### config.mk
export PLATFORM = asap7
export DESIGN_NAME = spir_master
export DESIGN_NICKNAME = d
export VERILOG_FILES = /design/src/rtl/spir_master.sv
export SDC_FILE = /design/constraint.sdc
export NUM_CORES = 1
export LEC_CHECK = 0
export ABC_AREA = 1
export BUFFER_PORTS_ARGS = -buffer_cell BUFx2_ASAP7_75t_R
export CORE_MARGIN = 1
export CORE_UTILIZATION = 53
export CORNER = BC
export DETAILED_ROUTE_END_ITERATION = 10
export HOLD_SLACK_MARGIN = 15.0
export PLACE_DENSITY = 0.86
export SLEW_MARGIN = 0
export SYNTH_ARGS = -nofsm -noshare
export SYNTH_HDL_FRONTEND = slang
export SYNTH_SLANG_ARGS = --single-unit
### constraint.sdc
# times in ps, capacitances in fF
create_clock -name clk -period 505 [get_ports clk]
set_input_delay 25.25 -clock clk [delete_from_list [all_inputs] [get_ports clk]]
set_output_delay 25.25 -clock clk [all_outputs]
set_load 0.5 [all_outputs]
### src/rtl/spir_master.sv
// spir_master: SPI mode-0 initiator issuing one 48-bit register read/write frame per request to spir.
// Ports: clk/reset (sync, active-high); req_valid/req_ready/req_wr/req_addr/req_wdata request side;
// rsp_valid/rsp_rdata one-cycle response; spi_clk/spi_ncs/spi_do drive the slave, spi_di is its data out.
// Params: CLK_DIV = SPI half-period in clk cycles, CS_GAP = clk cycles spent in the chip-select gap.
// Build option: define SPIR_MASTER_SYNC_EN to double-flop spi_di and sample at the end of each high phase.
module spir_master #(
  parameter int CLK_DIV = 4,
  parameter int CS_GAP  = 4
) (
  input  logic        clk,
  input  logic        reset,
  input  logic        req_valid,
  output logic        req_ready,
  input  logic        req_wr,
  input  logic [11:0] req_addr,
  input  logic [31:0] req_wdata,
  output logic        rsp_valid,
  output logic [31:0] rsp_rdata,
  output logic        spi_clk,
  output logic        spi_ncs,
  output logic        spi_do,
  input  logic        spi_di
);
  localparam logic [2:0] IDLE  = 3'd0;
  localparam logic [2:0] SETUP = 3'd1;
  localparam logic [2:0] SHIFT = 3'd2;
  localparam logic [2:0] HOLD  = 3'd3;
  localparam logic [2:0] GAP   = 3'd4;
  localparam logic [15:0] HM1 = 16'(CLK_DIV - 1);
  localparam logic [15:0] GM1 = 16'(CS_GAP - 1);
  logic [2:0]  state;
  logic [15:0] cnt;
  logic        ph;
  logic [5:0]  bits;
  logic [46:0] sh;
  logic [31:0] rsh;
  logic        wr;
  logic        di;
  logic        h_end;
  logic        smp;
  logic        shift_done;
  logic        last_hold;
`ifdef SPIR_MASTER_SYNC_EN
  logic di_s1, di_s2;
  always_ff @(posedge clk) begin
    if (reset) begin
      di_s1 <= 1'b0;
      di_s2 <= 1'b0;
    end else begin
      di_s1 <= spi_di;
      di_s2 <= di_s1;
    end
  end
  if (CLK_DIV < 3) begin : g_div_chk
    $error("spir_master: CLK_DIV must be >= 3 with SPIR_MASTER_SYNC_EN");
  end
  // synchroniser delay is absorbed by sampling at the very end of the high phase
  always_comb begin
    di  = di_s2;
    smp = state == SHIFT && ph && h_end;
  end
`else
  // sample on the edge that drives spi_clk high
  always_comb begin
    di  = spi_di;
    smp = state == SHIFT && !ph && h_end;
  end
`endif
  always_comb begin
    h_end      = cnt == HM1;
    shift_done = state == SHIFT && ph && h_end && bits == 6'd47;
    // rsp_valid is registered, so it is raised on the edge entering the final HOLD cycle
    last_hold  = (CLK_DIV == 1) ? shift_done : (state == HOLD && cnt == HM1 - 16'd1);
  end
  always_ff @(posedge clk) begin
    if (reset) begin
      state     <= IDLE;
      cnt       <= '0;
      ph        <= 1'b0;
      bits      <= '0;
      sh        <= '0;
      rsh       <= '0;
      wr        <= 1'b0;
      req_ready <= 1'b1;
      rsp_valid <= 1'b0;
      rsp_rdata <= '0;
      spi_clk   <= 1'b0;
      spi_ncs   <= 1'b1;
      spi_do    <= 1'b0;
    end else begin
      rsp_valid <= last_hold;
      if (last_hold) rsp_rdata <= wr ? 32'h0 : rsh;
      if (smp && bits >= 6'd16) rsh <= {rsh[30:0], di};
      cnt <= cnt + 16'd1;
      case (state)
        IDLE: begin
          cnt <= '0;
          if (req_valid) begin
            state     <= SETUP;
            req_ready <= 1'b0;
            spi_ncs   <= 1'b0;
            spi_do    <= req_wr;
            wr        <= req_wr;
            sh        <= {3'b000, req_addr, req_wr ? req_wdata : 32'h0};
            rsh       <= '0;
          end
        end
        SETUP: if (h_end) begin
          state <= SHIFT;
          cnt   <= '0;
          ph    <= 1'b0;
          bits  <= '0;
        end
        SHIFT: if (h_end) begin
          cnt     <= '0;
          ph      <= !ph;
          spi_clk <= !ph;
          if (ph) begin
            if (bits == 6'd47) state <= HOLD;
            else begin
              bits   <= bits + 6'd1;
              spi_do <= sh[46];
              sh     <= {sh[45:0], 1'b0};
            end
          end
        end
        HOLD: if (h_end) begin
          state   <= GAP;
          cnt     <= '0;
          spi_ncs <= 1'b1;
          spi_do  <= 1'b0;
        end
        GAP: if (cnt == GM1) begin
          state     <= IDLE;
          cnt       <= '0;
          req_ready <= 1'b1;
        end
        default: state <= IDLE;
      endcase
    end
  end
endmodule

-- Yosys cells after proc, flatten, opt, wreduce, memory -nomap -nowiden
Cells that the tools add are included.
- multiply operators: 0
- equality and inequality tests: 15
- reductions and logical operators: 21
- magnitude comparators: 1
- muxes and demuxes: 37
- bitwise logic cells: 0
- div/mod/pow operators: 0
- add/subtract/negate cells: 2
- shifts and indexed selects: 0
- operator list (cell ; number):
    47-bit 2-to-1 mux ; 4
    32-bit 2-to-1 mux ; 5
    47-bit case mux with 2 select lines ; 1
    16-bit by 2-bit == test with 1-bit output (second input constant) ; 2
    16-bit case mux with 2 select lines ; 1
    6-bit 2-to-1 mux ; 4
    3-bit 2-to-1 mux ; 7
    16-bit by 1-bit adder with 16-bit output (second input constant) ; 1
    16-bit 2-to-1 mux ; 1
    3-bit case mux with 5 select lines ; 1
    2-bit inequality test (second input constant) ; 7
    6-bit case mux with 2 select lines ; 1
    5-bit AND reduction ; 2
    3-bit AND reduction ; 3
    1-bit 2-to-1 mux ; 8
    2-bit nonzero test ; 4
    7-bit AND reduction ; 1
    6-bit by 1-bit adder with 6-bit output (second input constant) ; 1
    3-bit by 2-bit == test with 1-bit output (second input constant) ; 2
    6-bit == test (second input constant) ; 1
    6-bit by 5-bit >= comparator with 1-bit output (second input constant) ; 1
    1-bit case mux with 2 select lines ; 3
    6-bit AND reduction ; 1
    1-bit logical AND ; 4
    other kinds (9) ; 10
- bits in latches: 0
- bits in writable memories: 0
- input port bits: 49
- register bits after elaboration: 143
- logic and storage cells: 89
- memories: 0
- output and inout bits: 37
- ROM bits: 0

-- Longest topological paths before layout
Gate-level depths: netlist of run 1.
- depth after elaboration: 7
- mapped depth: 11

-- Least setup slack after synthesis of run 1
Ideal clock, no wire load.
- kind: register to register
- start: reg cnt[6]
- end: reg sh[6]
- data required time: 490.2 ps
- setup time: 14.8 ps
- cell stages (with the launch flop): 12
- arrival: 197.9 ps
- buffers on the path: 2
- path slack: 292.3 ps
- cell sequence: DFFHQNx1 NAND2x1 INVx1 NAND2x1 NOR2x1 NAND2x1 AOI21x1 NAND2x2 BUFx4f BUFx6f OAI21x1 AOI21x1
- cells in the longest elaborated chain, start to end: 3
- ends and longest elaborated chain (element ; line ; text):
    from (decl) ; 32 ; logic [15:0] cnt;
    from (signal assigned) ; 94 ; cnt <= cnt + 16'd1;
    16-bit by 2-bit == test with 1-bit output ; 70 ; h_end = cnt == HM1;
    2-bit inequality test (no source line) ; -- ;
    5-bit AND reduction (no source line) ; -- ;
    to (signal assigned) ; 104 ; sh <= {3'b000, req_addr, req_wr ? req_wdata : 32'h0};
    to (signal assigned) ; 123 ; sh <= {sh[45:0], 1'b0};
    to (decl) ; 35 ; logic [46:0] sh;
Every way passes these cells.
A chain may end at the register's enable or synchronous reset.

-- Final worst setup path of run 1
- start: reg state[1]
- end: reg rsh[18]
- cells in the longest elaborated chain, start to end: 7
- ends and longest elaborated chain (element ; line ; text):
    from (decl) ; 31 ; logic [2:0] state;
    from (signal assigned) ; 77 ; state <= IDLE;
    from (signal assigned) ; 99 ; state <= SETUP;
    from (signal assigned) ; 109 ; state <= SHIFT;
    3-bit by 2-bit == test with 1-bit output ; 66 ; smp = state == SHIFT && !ph && h_end;
    1-bit logical AND (2 in a row) ; 66 ;
    1-bit logical AND ; 93 ; if (smp && bits >= 6'd16) rsh <= {rsh[30:0], di};
    32-bit 2-to-1 mux ; 93 ;
    32-bit 2-to-1 mux ; 98 ; if (req_valid) begin
    32-bit 2-to-1 mux * ; 95 ; case (state)
    to (signal assigned) ; 93 ;
    to (decl) ; 36 ; logic [31:0] rsh;
Mark *: on every way between the ends. The rest lies on a longest branch, timed or not.

==> results of run 1 <==
==> per-stage QoR <==
stage | instance area, um2 | instances | setup slack (ps) | total power [mW] | hold slack (ps)
2_1_floorplan | 104 | 817 | 292 | 1.12 | 30.2
5_1_grt | 126 | 1124 | 115 | 1.73 | 15.3
6_report | 126 | 1124 | 130 | 1.69 | 16.2
4_1_cts | 126 | 1123 | 138 | 1.67 | 15.1
3_3_place_gp | 110 | 959 | 142 | 1.13 | 35.6
3_5_place_dp | 110 | 959 | 135 | 1.14 | 36.0
==> critical path: cells and delay by family, from the launching register on <==
family / cells / cell delay [ps]
AO/OA/AOI/OAI: 1 / 15
buffers and inverters: 2 / 133
AND/OR/NAND/NOR: 4 / 152
flip-flops: 1 / 46
==> synth_stat cells (all sizes together) <==
| cell | n | area, um2 |
|---|---|---|
| OA21 | 3 | 0.306 |
| NAND2 | 107 | 9.71 |
| OAI22 | 32 | 4.67 |
| INV | 141 | 6.24 |
| AND3 | 12 | 1.05 |
| OR2 | 2 | 0.175 |
| NOR2 | 55 | 5.10 |
| AOI21 | 87 | 10.1 |
| AOI211 | 2 | 0.350 |
| AO221 | 2 | 0.292 |
| AND2 | 18 | 1.57 |
| OAI21 | 67 | 7.81 |
| BUF | 51 | 4.17 |
| AO21 | 42 | 3.67 |
| DFFHQN | 143 | 41.7 |
| NAND3 | 6 | 0.962 |
| NOR3 | 1 | 0.160 |
| XOR2 | 3 | 0.481 |
| OR4 | 4 | 0.408 |
| AO22 | 32 | 4.20 |
| XNOR2 | 3 | 0.481 |
| OA211 | 1 | 0.117 |
| AND4 | 3 | 0.306 |
==> per-layer routing <==
layer | vias to the layer above | share of wire, % | wire length [um]
M1 | 3026 | - | -
M3 | 341 | 50 | 938
M7 | - | 0 | 0
M6 | 0 | 0 | 0
M4 | 98 | 6.6 | 125
M2 | 3815 | 38 | 707
M5 | 0 | 5.8 | 110
==> sequential cells by signal (all words and copies together) (netlist names), 3 cells and up <==
| register | count |
|---|---|
| state | 3 |
| cnt | 16 |
| sh | 47 |
| rsh | 32 |
| bits | 6 |
| rsp_rdata | 32 |
==> path summary, 6_finish.rpt <==
check / from / to / cells past startpoint
max: state[1] / rsh[18] / 7
min: req_wdata[5] / sh[5] / 6
max reg2reg: state[1] / rsh[18] / 7
min reg2reg: rsh[28] / rsh[29] / 1
==> area by class of cell <==
class	count	area, um2	share of cell area, %
sequential	143	41.7	33.1
clock buffer	23	5.26	4.18
clock inverter	9	1.18	0.938
timing repair buffer	224	16.5	13.1
tap	102	2.97	2.36
inverter	141	6.25	4.97
multi-input combinational	482	52.0	41.3
==> kinds of logic after synthesis <==
group | after synthesis | synth area share, %
flip-flops | 143 | 40.1
AO/OA/AOI/OAI | 268 | 30.3
AND/OR/NAND/NOR | 208 | 18.7
XOR/XNOR | 6 | 0.924
buffers and inverters | 192 | 10.0
==> report_power, final <==
group | total (mW) | leakage (nW) | switching [mW] | internal (mW)
clock network | 0.507 | 5.91 | 0.196 | 0.312
registers | 0.655 | 23.4 | 0.0703 | 0.585
logic | 0.527 | 43.0 | 0.328 | 0.199
total | 1.69 | 72.3 | 0.594 | 1.09
==> repair_timing <==
action | CTS | global route
endpoints found under the hold margin | 61 | 1
setup buffers | 0 | 0
gates resized for setup | 0 | 0
hold buffers | 132 | 1
==> results.txt, run 1 <==
Status: finished, final reports clean
Largest net degree at the start of global routing: 79
HPWL Detailed: 1110 um
H-tree levels: 4
WS Path Type: register to register
Max VDD drop: 5.10 mV
Power Density: 13400 nW/um2
Count of standard-cell rows: 51
Final Hold Fails: 0
CP max-delay cell: INVx1
GR Util M2: 20.2%
Register area share after synthesis: 40.1%
Fmax: 2670 MHz
Share of cells above drive strength 1: 29.6%
Clock buffer count from CTS: 17
IO Pins: 86
Via-per-instance ratio: 6.48
Slew headroom: 24.5%
Core Area: 193 um2
Vias in the first global route: 7115
Fin Setup TNS: 0 ps
Total Routing Usage GR: 9.33%
Routed via count: 7280
Critical Path RT: 561 ps
Global route hottest layer: M2
Worst-path fanout max: 45
Placer Congestion: 0.527
Cell area after synthesis: 104 um2
Slew @ Worst Pin: 242 ps
1st-pass router iterations: 4
Setup violation total in the final timing report: 0
Number of distinct library cells after synthesis: 30
Hold crit path type: primary input to register
Post-DRT Antenna Nets: 0
CP endpoint kind: register
Commonest non-fill, non-tap cell in the layout: BUFx2
Die Ht: 16.0 um
Clock root cell: BUFx4
Buffers on Ports: 85
Final Max Tran Viols: 0
Reg2Reg Setup Slack: 130 ps
Post-synthesis net count: 866
N_diodes: 0
# clock sinks: 143
GRT Residual Overflow: 0
Drt wl/cell: 1.67 um
M4 Track Usage GR: 2.48%
Leak pwr: 72.3 nW
Critical path data arrival time: 430 ps
First-pass GRT wire length: 3230 um
Initial core utilization: 54.0%
Synthesized area per cell: 0.127 um2
Crit-path max cell delay: 110 ps
Most frequent cells in the layout: 218 x BUFx2, 143 x DFFHQNx1, 135 x INVx1, 101 x NAND2x1, 87 x AOI21x1
CTS tree: done
Yosys reg bits: 143
Tmin final: 375 ps
Clock Tree Buf Depth: 2
Utilization after layout: 65.4%
Worst-path clk slew: 13 ps
Maxcap violations: 0
Final Cycle Share: 74.2%
RSZ-0062 raised after global routing: no
Die ar.: 256 um2
Skew-Pair Late Insertion Delay: 62 ps
Skew final: 3.94 ps
Routing usage on M3: 18.8%
Syn. warnings: 1
# DRC: 0
DIE WIDTH: 16.0 um
Layout fillers: 810
Crit path cell chain: INVx1 -> NAND2x2 -> NOR2x2 -> NAND2x2 -> NOR2x2 -> INVx1 -> AOI21x1
DR iter-0 viols: 235
Routed wire length: 1880 um
Area growth, synth to finish: 20.9%
Cells after synthesis: 817
CP Launch Type: register
Final net count: 1058
(Power assumes the default switching activity.)
==> inputs of run 2 (changes only) <==
--- a/config.mk
+++ b/config.mk
@@ -12,7 +12,7 @@
 export CORNER = BC
 export DETAILED_ROUTE_END_ITERATION = 10
 export HOLD_SLACK_MARGIN = 15.0
-export PLACE_DENSITY = 0.86
+export PLACE_DENSITY = 0.89
 export SLEW_MARGIN = 0
 export SYNTH_ARGS = -nofsm -noshare
 export SYNTH_HDL_FRONTEND = slang
==> constraint.sdc (replaced) <==
# times in ps, capacitances in fF
create_clock -name clk -period 320 [get_ports clk]
set_input_delay 16 -clock clk [delete_from_list [all_inputs] [get_ports clk]]
set_output_delay 16 -clock clk [all_outputs]
set_load 0.5 [all_outputs]
==> run 2 against run 1 <==
Compared with the run above:
- sequential share of layout area fell by 0.82 points
- wire length rose by 10%
- combinational power rose by 69%
- global-route usage rose by 0.75 points
- flip-flop and latch count did not move
- maximum frequency rose by 35%
- non-clock buffer count rose by 48
- setup slack got worse by 88 ps
- cell count rose by 4.3%
- utilization rose by 1.7 points
==> results.txt, run 2 (synthesized netlist as in run 1, its figures left out) <==
Status: finished, final reports clean
Area growth, synth to finish: 24.0%
Crit-path max cell delay: 49 ps
# clock sinks: 143
Hold crit path type: primary input to register
Skew final: 4.78 ps
Core Area: 193 um2
Max VDD drop: 8.00 mV
RSZ-0062 raised after global routing: no
Via-per-instance ratio: 6.49
1st-pass router iterations: 4
Delay-heaviest family, CP: simple AND/OR/NAND/NOR gates
Share of cells above drive strength 1: 32.8%
Buffers on Ports: 85
Final Hold Fails: 0
Vias in the first global route: 7471
Crit. Startpoint: cnt[6]
Reg2Reg Setup Slack: 42 ps
Initial core utilization: 54.0%
Total Routing Usage GR: 10.1%
Critical Path RT: 374 ps
CTS-repair resized insts: 0
Cells on worst reg2reg path: 12
Leak pwr: 74.9 nW
Most frequent cells in the layout: 261 x BUFx2, 143 x DFFHQNx1, 135 x INVx1, 101 x NAND2x1, 87 x AOI21x1
Largest net degree at the start of global routing: 50
Fmax: 3600 MHz
Power Density: 20900 nW/um2
# DRC: 0
Die ar.: 256 um2
Die Ht: 16.0 um
Count of standard-cell rows: 51
IO Pins: 86
Critical path data arrival time: 332 ps
Crit Reg-Reg Endpoint: sh[0]
Clock root cell: BUFx4
Critical path depth: 12
Worst-path fanout max: 17
H-tree levels: 4
Maxcap violations: 0
Clock buffer count from CTS: 17
CP bufs+invs: 4
N_diodes: 0
Slew @ Worst Pin: 125 ps
Slew headroom: 60.9%
Placer Congestion: 0.550
Crit path to: sh[0]
Commonest non-fill, non-tap cell in the layout: BUFx2
DIE WIDTH: 16.0 um
Routed via count: 7610
CP endpoint kind: register
Final Max Tran Viols: 0
CP Launch Type: register
Final Cycle Share: 86.8%
Post-DRT Antenna Nets: 0
Clock Tree Buf Depth: 2
Skew-Pair Late Insertion Delay: 64 ps
Utilization after layout: 67.0%
CP max-delay cell: DFFHQNx1
CTS tree: done
Worst-path clk slew: 13 ps
Drt wl/cell: 1.77 um
Tmin final: 278 ps
HPWL Detailed: 1140 um
Hold Path Stages: 7
Worst reg2reg startpoint: cnt[6]
Setup violation total in the final timing report: 0
Fin Setup TNS: 0 ps
Biggest register: sh
Most Frequent Cell on Critical Path: NAND2x1
Routed wire length: 2070 um
Top flop regs: sh: 47 flops, rsh: 32 flops, rsp_rdata: 32 flops
Max reg flops: 47
GRT Residual Overflow: 0
WS Path Type: register to register
First-pass GRT wire length: 3440 um
Crit path cell chain: NAND2x1 -> INVx1 -> NAND2x1 -> NOR2x1 -> NAND2x1 -> AOI21x1 -> NAND2x2 -> BUFx3 -> AOI21x1 -> BUFx2 -> NOR2x1 -> BUFx2
Final net count: 1106
DR iter-0 viols: 154
run 2: where the power goes:
part / switching [mW] / internal, mW / leakage [nW]
combinational: 0.536 / 0.353 / 46.0
sequential: 0.127 / 0.923 / 23.4
clock: 0.296 / 0.469 / 5.52
run 2: worst min path at each step:
stage	to	slack, ps	start
final	sh[2]	18	req_wdata[2]
after global routing	sh[23]	17	req_wdata[23]
after CTS	sh[21]	15	req_wdata[21]
after detailed placement	sh[0]	36	req_wdata[0]
after global placement	rsh[13]	35	rsh[12]
after floorplan	sh[0]	21	req_wdata[0]
run 2: worst min-delay path: stages:
cell and delay, ps:
BUFx2 11, BUFx2 12, BUFx2 12, AO22x1 13
BUFx2 14, OAI21x1 8, AOI21x1 6
run 2: area by class of cell:
cell class / count / area [um2]
Fill cell: 820 / 63.5
Multi-Input combinational cell: 482 / 52.0
Sequential cell: 143 / 41.7
Clock inverter: 8 / 0.758
Inverter: 141 / 6.25
Timing Repair Buffer: 272 / 20.3
Clock buffer: 24 / 5.13
Tap cell: 102 / 2.97
run 2: timing repair:
| action | CTS | global route |
|---|---|---|
| hold endpoints to repair | 71 | 0 |
| hold buffers | 173 | 0 |
| setup buffers | 0 | 0 |
run 2: stage by stage:
| stage | setup WS (ps) | instances | power (mW) | instance area (um2) | hold WS [ps] |
|---|---|---|---|---|---|
| after floorplan | 107 | 817 | 1.76 | 104 | 20.9 |
| after global placement | 70.9 | 967 | 1.79 | 111 | 35.4 |
| after detailed placement | 67.7 | 967 | 1.80 | 111 | 35.8 |
| after CTS | 50.3 | 1172 | 2.66 | 129 | 15.0 |
| after global routing | 35.2 | 1172 | 2.77 | 129 | 16.6 |
| final | 42.2 | 1172 | 2.70 | 129 | 17.8 |
run 2: layer usage:
layer / track usage, % / wire length [um] / up-vias
M1: - / - / 3122
M2: 20.7 / 740 / 3993
M3: 21.3 / 1060 / 385
M4: 2.60 / 142 / 110
M5: 4.47 / 124 / 0
M6: 0 / 0 / 0
M7: 0 / 0 / -
